[src/rtl/palu_sched.sv]
// Round-robin scheduler sharing one eightbit_palu between two requesters.
// Operands are latched toward the PALU, the result is captured after ALU_LAT cycles and returned tagged.
//
// state | meaning
// IDLE  | arbitrate requesters, accept one operation
// EXEC  | PALU inputs stable, settle timer counting down
// RESP  | captured result held until the consumer accepts it
module palu_sched #(
    parameter int ALU_LAT = 1
) (
    input  logic       clk,
    input  logic       rst_n,
    input  logic       req0_valid,
    input  logic [1:0] req0_op,
    input  logic [7:0] req0_a,
    input  logic [7:0] req0_b,
    output logic       req0_ready,
    input  logic       req1_valid,
    input  logic [1:0] req1_op,
    input  logic [7:0] req1_a,
    input  logic [7:0] req1_b,
    output logic       req1_ready,
    output logic [1:0] palu_s,
    output logic [7:0] palu_a,
    output logic [7:0] palu_b,
    input  logic [7:0] palu_f,
    input  logic       palu_ovf,
    output logic       rsp_valid,
    output logic       rsp_id,
    output logic [7:0] rsp_f,
    output logic       rsp_ovf,
    input  logic       rsp_ready,
    output logic       busy,
    output logic [7:0] ovf_count
);

    typedef enum logic [1:0] {IDLE, EXEC, RESP} state_t;

    localparam logic [1:0] LAT_LOAD = 2'(ALU_LAT - 1);

    state_t     state;
    logic       last_grant;
    logic [1:0] lat_cnt;
    logic       any_valid;
    logic       grant;

    // On a tie the requester that did not win last time goes next.
    always_comb begin
        any_valid = req0_valid | req1_valid;
        if (req0_valid && req1_valid) grant = ~last_grant;
        else                          grant = req1_valid;
    end

    assign req0_ready = (state == IDLE) && any_valid && !grant;
    assign req1_ready = (state == IDLE) && any_valid &&  grant;
    assign busy       = (state != IDLE);

    always_ff @(posedge clk or negedge rst_n) begin
        if (!rst_n) begin
            state      <= IDLE;
            last_grant <= 1'b1;
            lat_cnt    <= '0;
            palu_s     <= '0;
            palu_a     <= '0;
            palu_b     <= '0;
            rsp_valid  <= 1'b0;
            rsp_id     <= 1'b0;
            rsp_f      <= '0;
            rsp_ovf    <= 1'b0;
            ovf_count  <= '0;
        end else begin
            case (state)
                IDLE: begin
                    if (req0_ready || req1_ready) begin
                        palu_s     <= grant ? req1_op : req0_op;
                        palu_a     <= grant ? req1_a  : req0_a;
                        palu_b     <= grant ? req1_b  : req0_b;
                        rsp_id     <= grant;
                        last_grant <= grant;
                        lat_cnt    <= LAT_LOAD;
                        state      <= EXEC;
                    end
                end
                EXEC: begin
                    if (lat_cnt != 2'd0) begin
                        lat_cnt <= lat_cnt - 2'd1;
                    end else begin
                        rsp_f     <= palu_f;
                        rsp_ovf   <= palu_ovf;
                        rsp_valid <= 1'b1;
                        state     <= RESP;
                    end
                end
                RESP: begin
                    if (rsp_ready) begin
                        rsp_valid <= 1'b0;
                        state     <= IDLE;
                        if (rsp_ovf && ovf_count != 8'hFF) ovf_count <= ovf_count + 8'd1;
                    end
                end
                default: state <= IDLE;
            endcase
        end
    end

endmodule

[config.mk]
export PLATFORM = ihp-sg13g2
export DESIGN_NAME = palu_sched
export DESIGN_NICKNAME = d
export VERILOG_FILES = /design/src/rtl/palu_sched.sv
export SDC_FILE = /design/constraint.sdc
export NUM_CORES = 1
export LEC_CHECK = 0
export ABC_AREA = 1
export CAP_MARGIN = 10
export CORE_MARGIN = 30
export CORE_UTILIZATION = 40
export DETAILED_ROUTE_END_ITERATION = 8
export DONT_BUFFER_PORTS = 1
export SLEW_MARGIN = 40
export SYNTH_ARGS = -nofsm -noshare
export SYNTH_HDL_FRONTEND = slang
export SYNTH_SLANG_ARGS = --single-unit
[constraint.sdc]
create_clock -name clk -period 1.5 [get_ports clk]
set_clock_uncertainty 0.05 [all_clocks]
set_input_delay 0.15 -clock clk [delete_from_list [all_inputs] [get_ports clk]]
set_output_delay 0.15 -clock clk [all_outputs]
set_load 0.05 [all_outputs]
======== After elaboration in Yosys (flattened, before gate mapping) ========
Index checks and enable logic that the tools add are counted.
cells by class
  reductions and logical operators ........ 18
  multipliers ............................. 0
  multiplexer cells ....................... 14
  shift operators ......................... 0
  eq/ne operators ......................... 7
  div/mod/pow operators ................... 0
  bitwise operators ....................... 3
  add/subtract/negate cells ............... 2
  magnitude comparators ................... 0
operators with widths
  kind                                                 number
  2-to-1 mux 8 bit                                     2
  2-to-1 mux 2 bit                                     6
  AND reduction 3 bit                                  4
  adder 8 x 1 -> 8 bit, second input constant          1
  != test 8 bit, second input constant                 1
  nonzero test 2 bit                                   4
  != test 2 bit, second input constant                 3
  one-hot mux 2 bit (3 select lines)                   1
  logical AND 1 bit                                    5
  one-hot mux 2 bit (2 select lines)                   1
  AND reduction 2 bit                                  2
  2-to-1 mux 1 bit                                     3
  equality test 2 x 1 -> 1 bit, second input constant  1
  equality test 2 bit, second input constant           1
  zero test 2 bit                                      1
  != test 2 x 1 -> 1 bit, second input constant        1
  NOT 1 bit                                            2
  one-hot mux 1 bit (2 select lines)                   1
  subtractor 2 x 1 -> 2 bit, second input constant     1
  zero test 1 bit                                      1
  logical OR 1 bit                                     1
  bitwise OR 1 bit                                     1
storage, ports and cells
  ROM bits ................................ 0
  memories ................................ 0
  bits in writable memories ............... 0
  output and inout bits ................... 40
  input bits .............................. 50
  bits in latches ......................... 0
  word-level logic and storage cells ...... 55
  register bits ........................... 42

======== Longest topological paths before layout ========
Gate-level depths: netlist of run 1.
  word-level depth ........................ 7
  mapped depth ............................ 9
  gate-level depth less buffers ........... 9

======== Least setup slack after synthesis of run 1 ========
No wires, ideal clock.
  kind .................................... reg-to-reg
  from .................................... register state[1]
  to ...................................... register palu_a[7]
  required time ........................... 1.328 ns
  clock period less this slack ............ 1.197 ns
  stages on the path, launching flop included .. 5
  setup time .............................. 0.122 ns
  slack ................................... 0.303 ns
  path buffers ............................ 0
  data arrival time ....................... 1.025 ns
  cell sequence ........................... dfrbpq_1 nand2b_2 nor2_1 nand2_1 nand3_1
on the way
  longest elaborated chain between the ends .. 5
RTL lines
  element                         line  RTL
  start, declared                 41    state_t state;
  start signal, assigned          60    state <= IDLE;
  start signal, assigned          81    state <= EXEC;
  start signal, assigned          91    state <= RESP;
  zero test 2 bit                 55    assign req1_ready = (state == IDLE) && any_valid && grant;
  logical AND 1 bit (2 in a row)  55
  named net req1_ready            22    output logic req1_ready,
  logical OR 1 bit                74    if (req0_ready || req1_ready) begin
  AND reduction 2 bit (no line)   -
  end signal, assigned            76    palu_a <= grant ? req1_a : req0_a;
  end, declared                   24    output logic [7:0] palu_a,
The timed path passes the listed nets, and every way through them passes these cells.
A chain may end at the register's enable or synchronous reset.

======== Worst setup path in the final report of run 1 ========
  from .................................... register state[1]
  to ...................................... register palu_s[1]
on the way
  longest elaborated chain between the ends .. 5
RTL lines
  element                                      line        RTL
  zero test 2 bit *                            54, 55, 72
  logical AND 1 bit                            54, 55
  logical AND 1 bit, on equally long branches  54, 55
  logical OR 1 bit                             74
  AND reduction 2 bit (no line) *              -
  end signal, assigned                         75          palu_s <= grant ? req1_op : req0_op;
  end, declared                                23          output logic [1:0] palu_s,
Every way passes the cells marked *; elsewhere a longest branch is shown, timed or not.

==> results.txt, run 1 <==
All-Layer GR Usage: 5.11%
Global-route wire length before repair: 12.7 mm
Setup TNS: 0 ps
Hold Crit Depth: 2
Final hold vios: 0
Worst-Margin Slew: 300 ps
Setup slack, reg-to-reg: 90 ps
CTS Buffer Depth: 2
Share of cells above drive strength 1: 13.0%
Crit path required time: 1570 ps
Hold Path Class: in -> reg
Top-area cell type share of the netlist area: 57.7%
Clock sink total: 42
Compound-cell area share of the yosys netlist: 13.2%
Tap Count: 0
Yosys top cell by area: dfrbpq_1
Register area share after synthesis: 57.7%
Reg2Reg Depth: 6
Area of the mapped netlist: 0.00356 sq mm
WL final: 8.98 mm
Post-route minimum period: 1410 ps
Dominant cells by area after synthesis: dfrbpq_1 58%, nand2_1 7.9%, a21oi_2 6.1%
Max cap viols: 0
Core area: 0.00853 sq mm
Worst Setup End Kind: flip-flop
DRT iter0 DRCs: 91
Metal4 WL: 212 um
HPWL after DPL: 6.42 mm
Worst path max stage delay: 390 ps
Warnings from Yosys: 1
Cell Chain, Critical Path: nand2b_2 > buf_1 > nor2_2 > nand2_1 > nand3_1 > dlygate4sd3_1
Vias: 1563
Die Height: 154 um
FMAX: 712 MHz
Outcome: finished, final reports clean
Vias per cell: 5.64
Synth cell count leaders: 42 x dfrbpq_1, 39 x nand2_1, 24 x nor2_1
Initial Util: 41.8%
TritonCTS clock tree: built
Syn nets: 250
Critical R2R Capture: palu_s[1]
Port Buf Inserts: 0
Wl on Metal2: 5.10 mm
Most used DFF post-synth: dfrbpq_1
Clock Latency Late Sink: 230 ps
DIE WIDTH: 154 um
Post-DR wirelength/cell: 32.4 um
Syn Area/Cell: 17.8 sq um
Root Driver: buf_4
PwrDens: 1010 mW/mm^2
IO Pins: 90
Total grt overflow: 0
Setup Viol. Count Final: 0
DRC: 0
Worst vdd ir: 0.0174 V
Syn Inst Count: 200
Max-fanout violation count: 0
Hold Path Origin: req0_a[1]
Worst-path fanout max: 5
Fillers: 468
Slack of the critical path: 95.0 ps
Row cnt: 24
Reg2reg start: state[1]
Area growth syn-to-layout: 27.3%
Htree depth: 3
Count leader, synth: dfrbpq_1
Leak: 283 nW
CTS clk-pin slew, worst paths: 50 ps
Crit path DAT: 1480 ps
CTS Buf Count: 9
First-pass iteration count of the detailed router: 4
Xor and xnor fraction of the mapped netlist area: 2.04%
FF+latch count, synth: 42
Nets@finish: 323
Cell Area, Placed: 0.00364 sq mm
Slew Limit Headroom: 88.0%
WL Metal3: 3.67 mm
Antenna violations before repair: 0
Largest net degree at the start of global routing: 23
Simple-gate area share of the yosys netlist: 17.1%
Post-synthesis mux area share: 4.58%
Max Slew Vio Count: 0
Synth cell types: 22
Vias in the first global route: 1620
Post-route cell area: 0.00454 sq mm
Pre-CTS setup slack: 307 ps
Period utilisation layout: 93.7%
Die outline area: 0.0238 sq mm
GPL Wtd Cong: 0.550
Slowest CP cell: dlygate4sd3_1
Combinational family with the most area after synthesis: simple AND/OR/NAND/NOR gates
Critical Path Start Type: flip-flop
RSZ-0062 raised after global routing: no
N_diodes: 0
CP Class: reg -> reg
Hold Crit Endpoint: palu_a[1]
Final ANT Viol Nets: 0
==> report_power, final <==
| group | switching [W] | internal [W] | total [W] |
|---|---|---|---|
| combinational | 0.000609 | 0.000503 | 0.00111 |
| clock | 0.000260 | 0.000232 | 0.000493 |
| sequential | 0.000833 | 0.00215 | 0.00298 |
| total | 0.00170 | 0.00288 | 0.00459 |
==> critical path: cells and delay by family (launching register included) <==
kind	cells	cell delay (ps)
DFF	1	210
and+or+nand+nor	4	410
buffers and inverters	2	630
==> worst max-delay path by stage <==
| stage | from | endpoint | slack, ps | cells after the start |
|---|---|---|---|---|
| 2_1_floorplan | state[1] | palu_a[7] | 300 | 4 |
| 3_3_place_gp | state[1] | req1_ready | 320 | 4 |
| 3_5_place_dp | state[1] | req1_ready | 310 | 4 |
| 4_1_cts | state[1] | palu_s[1] | 40 | 6 |
| 5_1_grt | state[1] | palu_s[1] | 10 | 7 |
| 6_report | state[1] | palu_s[1] | 90 | 6 |
==> per-stage QoR <==
step	power, W	std cells	util, %	hold WS (ps)
after floorplan	0.00367	200	-	181
after global placement	0.00392	214	42.6	185
after detailed placement	0.00395	214	42.6	191
after CTS	0.00461	268	52.0	3.96
after global routing	0.00481	277	53.1	3.19
final	0.00459	277	53.1	12.9
==> state kept, by name, indices dropped and copies added (netlist names) <==
register	count
last_grant	1
lat_cnt	2
ovf_count	8
palu_a	8
palu_b	8
palu_s	2
rsp_f	8
rsp_id	1
rsp_ovf	1
rsp_valid	1
state	2
==> what timing repair did <==
action | 4_1_cts | 5_1_grt
resized for setup | 0 | 1
hold buffers | 39 | 3
hold endpoints to repair | 50 | 3
setup buffers | 0 | 1
setup endpoints to repair | 0 | 3
==> layout by cell type, fill, tap and decap left out, drive strengths merged <==
master	instances
dlygate4sd3	42
dfrbpq	42
nand2	41
buf	36
a21oi	32
nor2	25
inv	23
mux2	9
o21ai	8
nand3	6
xnor2	5
nor3	3
a21o	2
nand2b	1
and3	1
nand4	1
==> logic make-up after synthesis <==
family	Yosys count
AOI/OAI and AO/OA	42
DFF	42
and+or+nand+nor	78
muxes	9
xor gates and xnor gates	5
buffers and inverters	24
==> layout make-up <==
type                            count  area [sq um]  area share [%]
Sequential cell                    42          2060            45.4
Multi-Input combinational cell    134          1320            29.1
Timing Repair Buffer               69           894            19.7
Clock buffer                        9           131            2.88
Inverter                           17           102            2.24
Clock inverter                      6          32.7           0.720
==> per-layer routing <==
| metal | up-vias | global-route usage [%] | share of wire [%] |
|---|---|---|---|
| Metal1 | 837 | - | - |
| Metal2 | 685 | 14.0 | 57 |
| Metal3 | 39 | 7.24 | 41 |
| Metal4 | 2 | 0 | 2.4 |
| Metal5 | - | 0 | 0.011 |
Power figures use the tool's default switching activity.
==> run 2, diff against run 1 <==
- CORE_ASPECT_RATIO: not set -> 1.1
- CORE_UTILIZATION: 40 -> 65
- GPL_TIMING_DRIVEN: not set -> 0
- PLACE_DENSITY: not set -> 0.86
==> run 2 against run 1 <==
Effect of this change:
- count of clock-buffer cells in the layout did not move
- cell count shrank 2.5%
- utilization up 32 points
- sequential share of layout area increased by 0.35 points
- power about the same
- hold slack better by 0.80 ps
- routed wire length rose by 9.1%
- sequential power rose by 4%
==> results.txt, run 2 (synthesis results as in run 1) <==
Outcome: finished, final reports clean
Number of buffers and inverters on the critical path: 1
CTS Buf Count: 9
Max Slew Vio Count: 0
IO Pins: 90
Initial Util: 67.3%
DRT iter0 DRCs: 127
Final ANT Viol Nets: 0
Fillers: 157
Most frequent cells in the layout: 42 x dfrbpq_1, 41 x dlygate4sd3_1, 39 x nand2_1
Vias in the first global route: 1683
Post-DR wirelength/cell: 36.3 um
Core area: 0.00530 sq mm
Port Buf Inserts: 0
CTS clk-pin slew, worst paths: 50 ps
Setup Viol. Count Final: 0
Worst setup startpoint: state[1]
Critical path depth: 4
Max cap viols: 0
Total grt overflow: 0
Wl on Metal2: 5.51 mm
Root Driver: buf_4
CP Class: reg -> out
FMAX: 734 MHz
Slack of the critical path: 138 ps
Crit path required time: 1300 ps
Tap Count: 0
Nets@finish: 316
Worst-Margin Slew: 308 ps
PwrDens: 1020 mW/mm^2
Vias: 1711
Reg2Reg Depth: 7
Share of cells above drive strength 1: 14.4%
Critical Path Start Type: flip-flop
WL Metal3: 3.97 mm
Clock sink total: 42
Area growth syn-to-layout: 26.3%
Max-fanout violation count: 0
Metal4 WL: 312 um
N_diodes: 0
Setup TNS: 0 ps
Setup slack, reg-to-reg: 160 ps
Worst vdd ir: 0.0154 V
DIE WIDTH: 131 um
Leak: 93.7 nW
Clock Latency Late Sink: 230 ps
All-Layer GR Usage: 7.09%
Die Height: 138 um
Worst Setup End Kind: primary output
Final hold vios: 0
Post-route minimum period: 1360 ps
Cell Chain, Critical Path: nand2b_2 > a21oi_2 > inv_4 > nor2_2
Slew Limit Headroom: 87.7%
Largest net degree at the start of global routing: 23
CTS Buffer Depth: 2
HPWL after DPL: 6.61 mm
RSZ-0062 raised after global routing: no
Vias per cell: 6.34
Worst-path fanout max: 5
Die outline area: 0.0180 sq mm
CP endpoint: req0_ready
Hold Path Class: in -> reg
WL final: 9.79 mm
Crit path DAT: 1160 ps
Delay-heaviest family, CP: simple AND/OR/NAND/NOR gates
GPL Wtd Cong: 0.565
Antenna violations before repair: 0
Worst path max stage delay: 260 ps
Critical R2R Capture: palu_b[2]
TritonCTS clock tree: built
Commonest non-fill, non-tap cell in the layout: dfrbpq_1
Global-route wire length before repair: 13.6 mm
Htree depth: 3
Slowest CP cell: nand2b_2
First-pass iteration count of the detailed router: 4
Period utilisation layout: 90.8%
Row cnt: 20
Reg2reg start: state[1]
DRC: 0
Pre-CTS setup slack: 79.4 ps
run 2: cell count changes in the layout (fill, tap and decap cells not counted), sizes merged:
cell	change
buf	-6
dlygate4sd3	-1
run 2: layout make-up:
type                            count  area [sq um]  area share, %
Buffer                              7          88.9           1.98
Clock buffer                        9           131           2.90
Clock inverter                      6          32.7          0.726
Inverter                           17           102           2.26
Multi-Input combinational cell    134          1320           29.3
Sequential cell                    42          2060           45.7
Timing Repair Buffer               55           771           17.1
run 2: what timing repair did:
action                                  in CTS  in global routing
hold endpoints to repair                    42                  6
setup buffers                                2                  0
pin swaps                                    0                  0
gates cloned                                 0                  0
gates resized for setup                      0                  1
endpoints found under the setup margin       1                  1
hold buffers                                35                  6
run 2: how the worst min path moves through the flow:
| stage | start | to | cells past startpoint |
|---|---|---|---|
| 2_1_floorplan | rsp_ready | state[1] | 1 |
| 3_5_place_dp | rsp_ready | state[1] | 1 |
| 5_1_grt | req1_op[1] | palu_s[1] | 2 |
| 3_3_place_gp | rsp_ready | state[1] | 1 |
| 4_1_cts | palu_f[6] | rsp_f[6] | 1 |
| 6_report | req1_op[1] | palu_s[1] | 2 |
run 2: where the power goes:
group	total [W]	internal, W	switching, W
registers	0.00310	0.00215	0.000946
logic	0.00100	0.000443	0.000562
clock network	0.000490	0.000232	0.000257
total	0.00459	0.00282	0.00177
run 2: per-stage QoR:
| step | hold WS (ps) | total power (W) | cell area [sq um] | cells | utilization (%) |
|---|---|---|---|---|---|
| 2_1_floorplan | 181 | 0.00367 | 3560 | 200 | - |
| 3_3_place_gp | 190 | 0.00389 | 3560 | 200 | 67.3 |
| 3_5_place_dp | 210 | 0.00398 | 3610 | 207 | 68.2 |
| 4_1_cts | 0.287 | 0.00455 | 4360 | 259 | 82.4 |
| 5_1_grt | 3.69 | 0.00478 | 4500 | 270 | 85.0 |
| 6_report | 13.7 | 0.00459 | 4500 | 270 | 85.0 |
run 2: per-layer routing:
metal,part of all wire [%],GRT usage [%]
Metal5,0,0
Metal4,3.2,0
Metal2,56,19.2
Metal3,41,10.2
==> run 3, diff against run 2 <==
- ABC_AREA: 1 -> not set
==> run 3 against run 2 <==
Effect of this change:
- die area shrank 1.1%
- sequential power about the same
- critical path depth is 1 higher
- via count is 25% lower
- flip-flop and latch count unchanged
- utilization shrank 8.7 points
- first-iteration DRC count shrank 59%
==> results.txt, run 3 <==
Inst Count DP: 160
Vias in the first global route: 1372
Vias per cell: 6.57
CTS clk-pin slew, worst paths: 40 ps
Hold WS: 12.7 ps
Area growth syn-to-layout: 14.9%
Post-route cell area: 0.00401 sq mm
Largest net degree at the start of global routing: 17
GPL Wtd Cong: 0.585
Internal: 0.00289 W
Root Driver: buf_4
Post-route minimum period: 1400 ps
Power share of the sequential group: 69.5%
Most used DFF post-synth: dfrbpq_1
Setup Viol. Count Final: 0
Dominant cells by area after synthesis: dfrbpq_1 59%, mux2_1 21%, nand3_1 2.6%
Leak: 112 nW
DRC: 0
Die Height: 137 um
Yosys top cell by area: dfrbpq_1
Worst-Margin Slew: 323 ps
FMAX: 713 MHz
Post-DR wirelength/cell: 41.6 um
Count leader, synth: dfrbpq_1
Cell Area, Placed: 0.00354 sq mm
Core area: 0.00526 sq mm
Critical Path Start Type: flip-flop
FF+latch count, synth: 42
Final Util: 76.2%
DRT iter0 DRCs: 52
Slew Limit Headroom: 87.1%
Max cap viols: 0
Share of cells above drive strength 1: 12.3%
Htree depth: 3
Max Slew Vio Count: 0
Period utilisation layout: 93.5%
WL final: 8.11 mm
Register area share after synthesis: 58.9%
Worst Setup End Kind: primary output
Warnings from Yosys: 1
Most frequent cells in the layout: 42 x dfrbpq_1, 41 x mux2_1, 15 x dlygate4sd3_1
All-Layer GR Usage: 6.06%
Syn Area/Cell: 22.7 sq um
Synth cell types: 26
First-pass iteration count of the detailed router: 4
IO Pins: 90
Crit path required time: 1300 ps
Worst vdd ir: 0.00872 V
Crit path DAT: 1200 ps
Syn Inst Count: 154
Setup bufs post-CTS: 0
CTS Buf Count: 9
Clock Power Share: 10.7%
Top-area cell type share of the netlist area: 58.9%
Total grt overflow: 0
Clock Latency Late Sink: 220 ps
CP Class: reg -> out
Port Buf Inserts: 0
Global-route wire length before repair: 11.5 mm
Switch Pwr: 0.00156 W
Comb power frac: 19.8%
Outcome: finished, final reports clean
Die outline area: 0.0178 sq mm
HPWL after DPL: 6.26 mm
Worst-path fanout max: 8
Final hold vios: 0
Final ANT Viol Nets: 0
Hold Path Class: in -> reg
Final std cells w/o fill: 195
N_diodes: 0
Initial Util: 66.4%
Tap Count: 0
Nets@finish: 241
Sw Share: 35.1%
Synth cell count leaders: 42 x dfrbpq_1, 41 x mux2_1, 10 x nand3_1
Clock sink total: 42
PwrDens: 1110 mW/mm^2
Vias: 1281
RSZ-0062 raised after global routing: no
Antenna violations before repair: 0
DIE WIDTH: 130 um
Syn nets: 204
Area of the mapped netlist: 0.00349 sq mm
CTS Buffer Depth: 2
Max-fanout violation count: 0
Row cnt: 20
TritonCTS clock tree: built
Commonest non-fill, non-tap cell in the layout: dfrbpq_1
Setup TNS: 0 ps
==> run 3: path summary, 6_finish.rpt <==
kind | to | slack [ps] | from | cells after the start
min reg2reg | last_grant | 270 | last_grant | 1
max | req1_ready | 100 | state[0] | 5
max in group asynchronous | palu_b[6] | 480 | rst_n | 3
min | palu_s[1] | 10 | req0_op[1] | 2
min in group asynchronous | palu_s[1] | 380 | rst_n | 1
max reg2reg | ovf_count[6] | 130 | ovf_count[2] | 4
==> run 3: power by group through the flow <==
stage	clock (W)	sequential [W]	combinational, W
after floorplan	0	0.00298	0.000684
after global placement	0	0.00312	0.000743
after detailed placement	0	0.00313	0.000818
after CTS	0.000489	0.00312	0.000855
after global routing	0.000540	0.00314	0.000947
final	0.000476	0.00309	0.000880
==> run 3: layout make-up <==
cell class	instances	area, sq um
Clock inverter	6	32.7
Fill cell	194	1250
Inverter	3	16.3
Clock buffer	9	131
Buffer	6	72.6
Timing Repair Buffer	26	347
Sequential cell	42	2060
Multi-Input combinational cell	103	1360
==> run 3: cell families after synthesis <==
logic type	share of synthesized area (%)
simple gates	12.2
mux	21.9
flops	58.9
compound gates	4.05
buf+inv	2.55
xor+xnor	0.416
==> run 3: critical path, stage by stage (launching register included) <==
cell      delay, ps
dfrbpq_1        200
or2_2           240
or2_1           140
buf_1            80
buf_4           100
nor2_2          220
==> run 3: routing by layer <==
metal   GRT usage, %  routed length [um]  part of all wire [%]  vias up
Metal5             0                   0                     0        -
Metal3          9.40                3490                    43       22
Metal1             -                   -                     -      660
Metal4             0                 126                   1.6        0
Metal2          15.6                4490                    55      599
==> run 3: what timing repair did <==
action	in CTS	in global routing
hold endpoints to repair	22	6
pin swaps	2	3
cloned	0	0
hold buffers	9	6
endpoints found under the setup margin	9	2
resized for setup	5	4
==> run 3: metrics by stage <==
stage               power [W]  worst slack, ps
finish                0.00445             97.7
global route          0.00463             24.6
CTS                   0.00446             3.49
detailed placement    0.00395             -186
global placement      0.00386             9.30
floorplan             0.00367              125
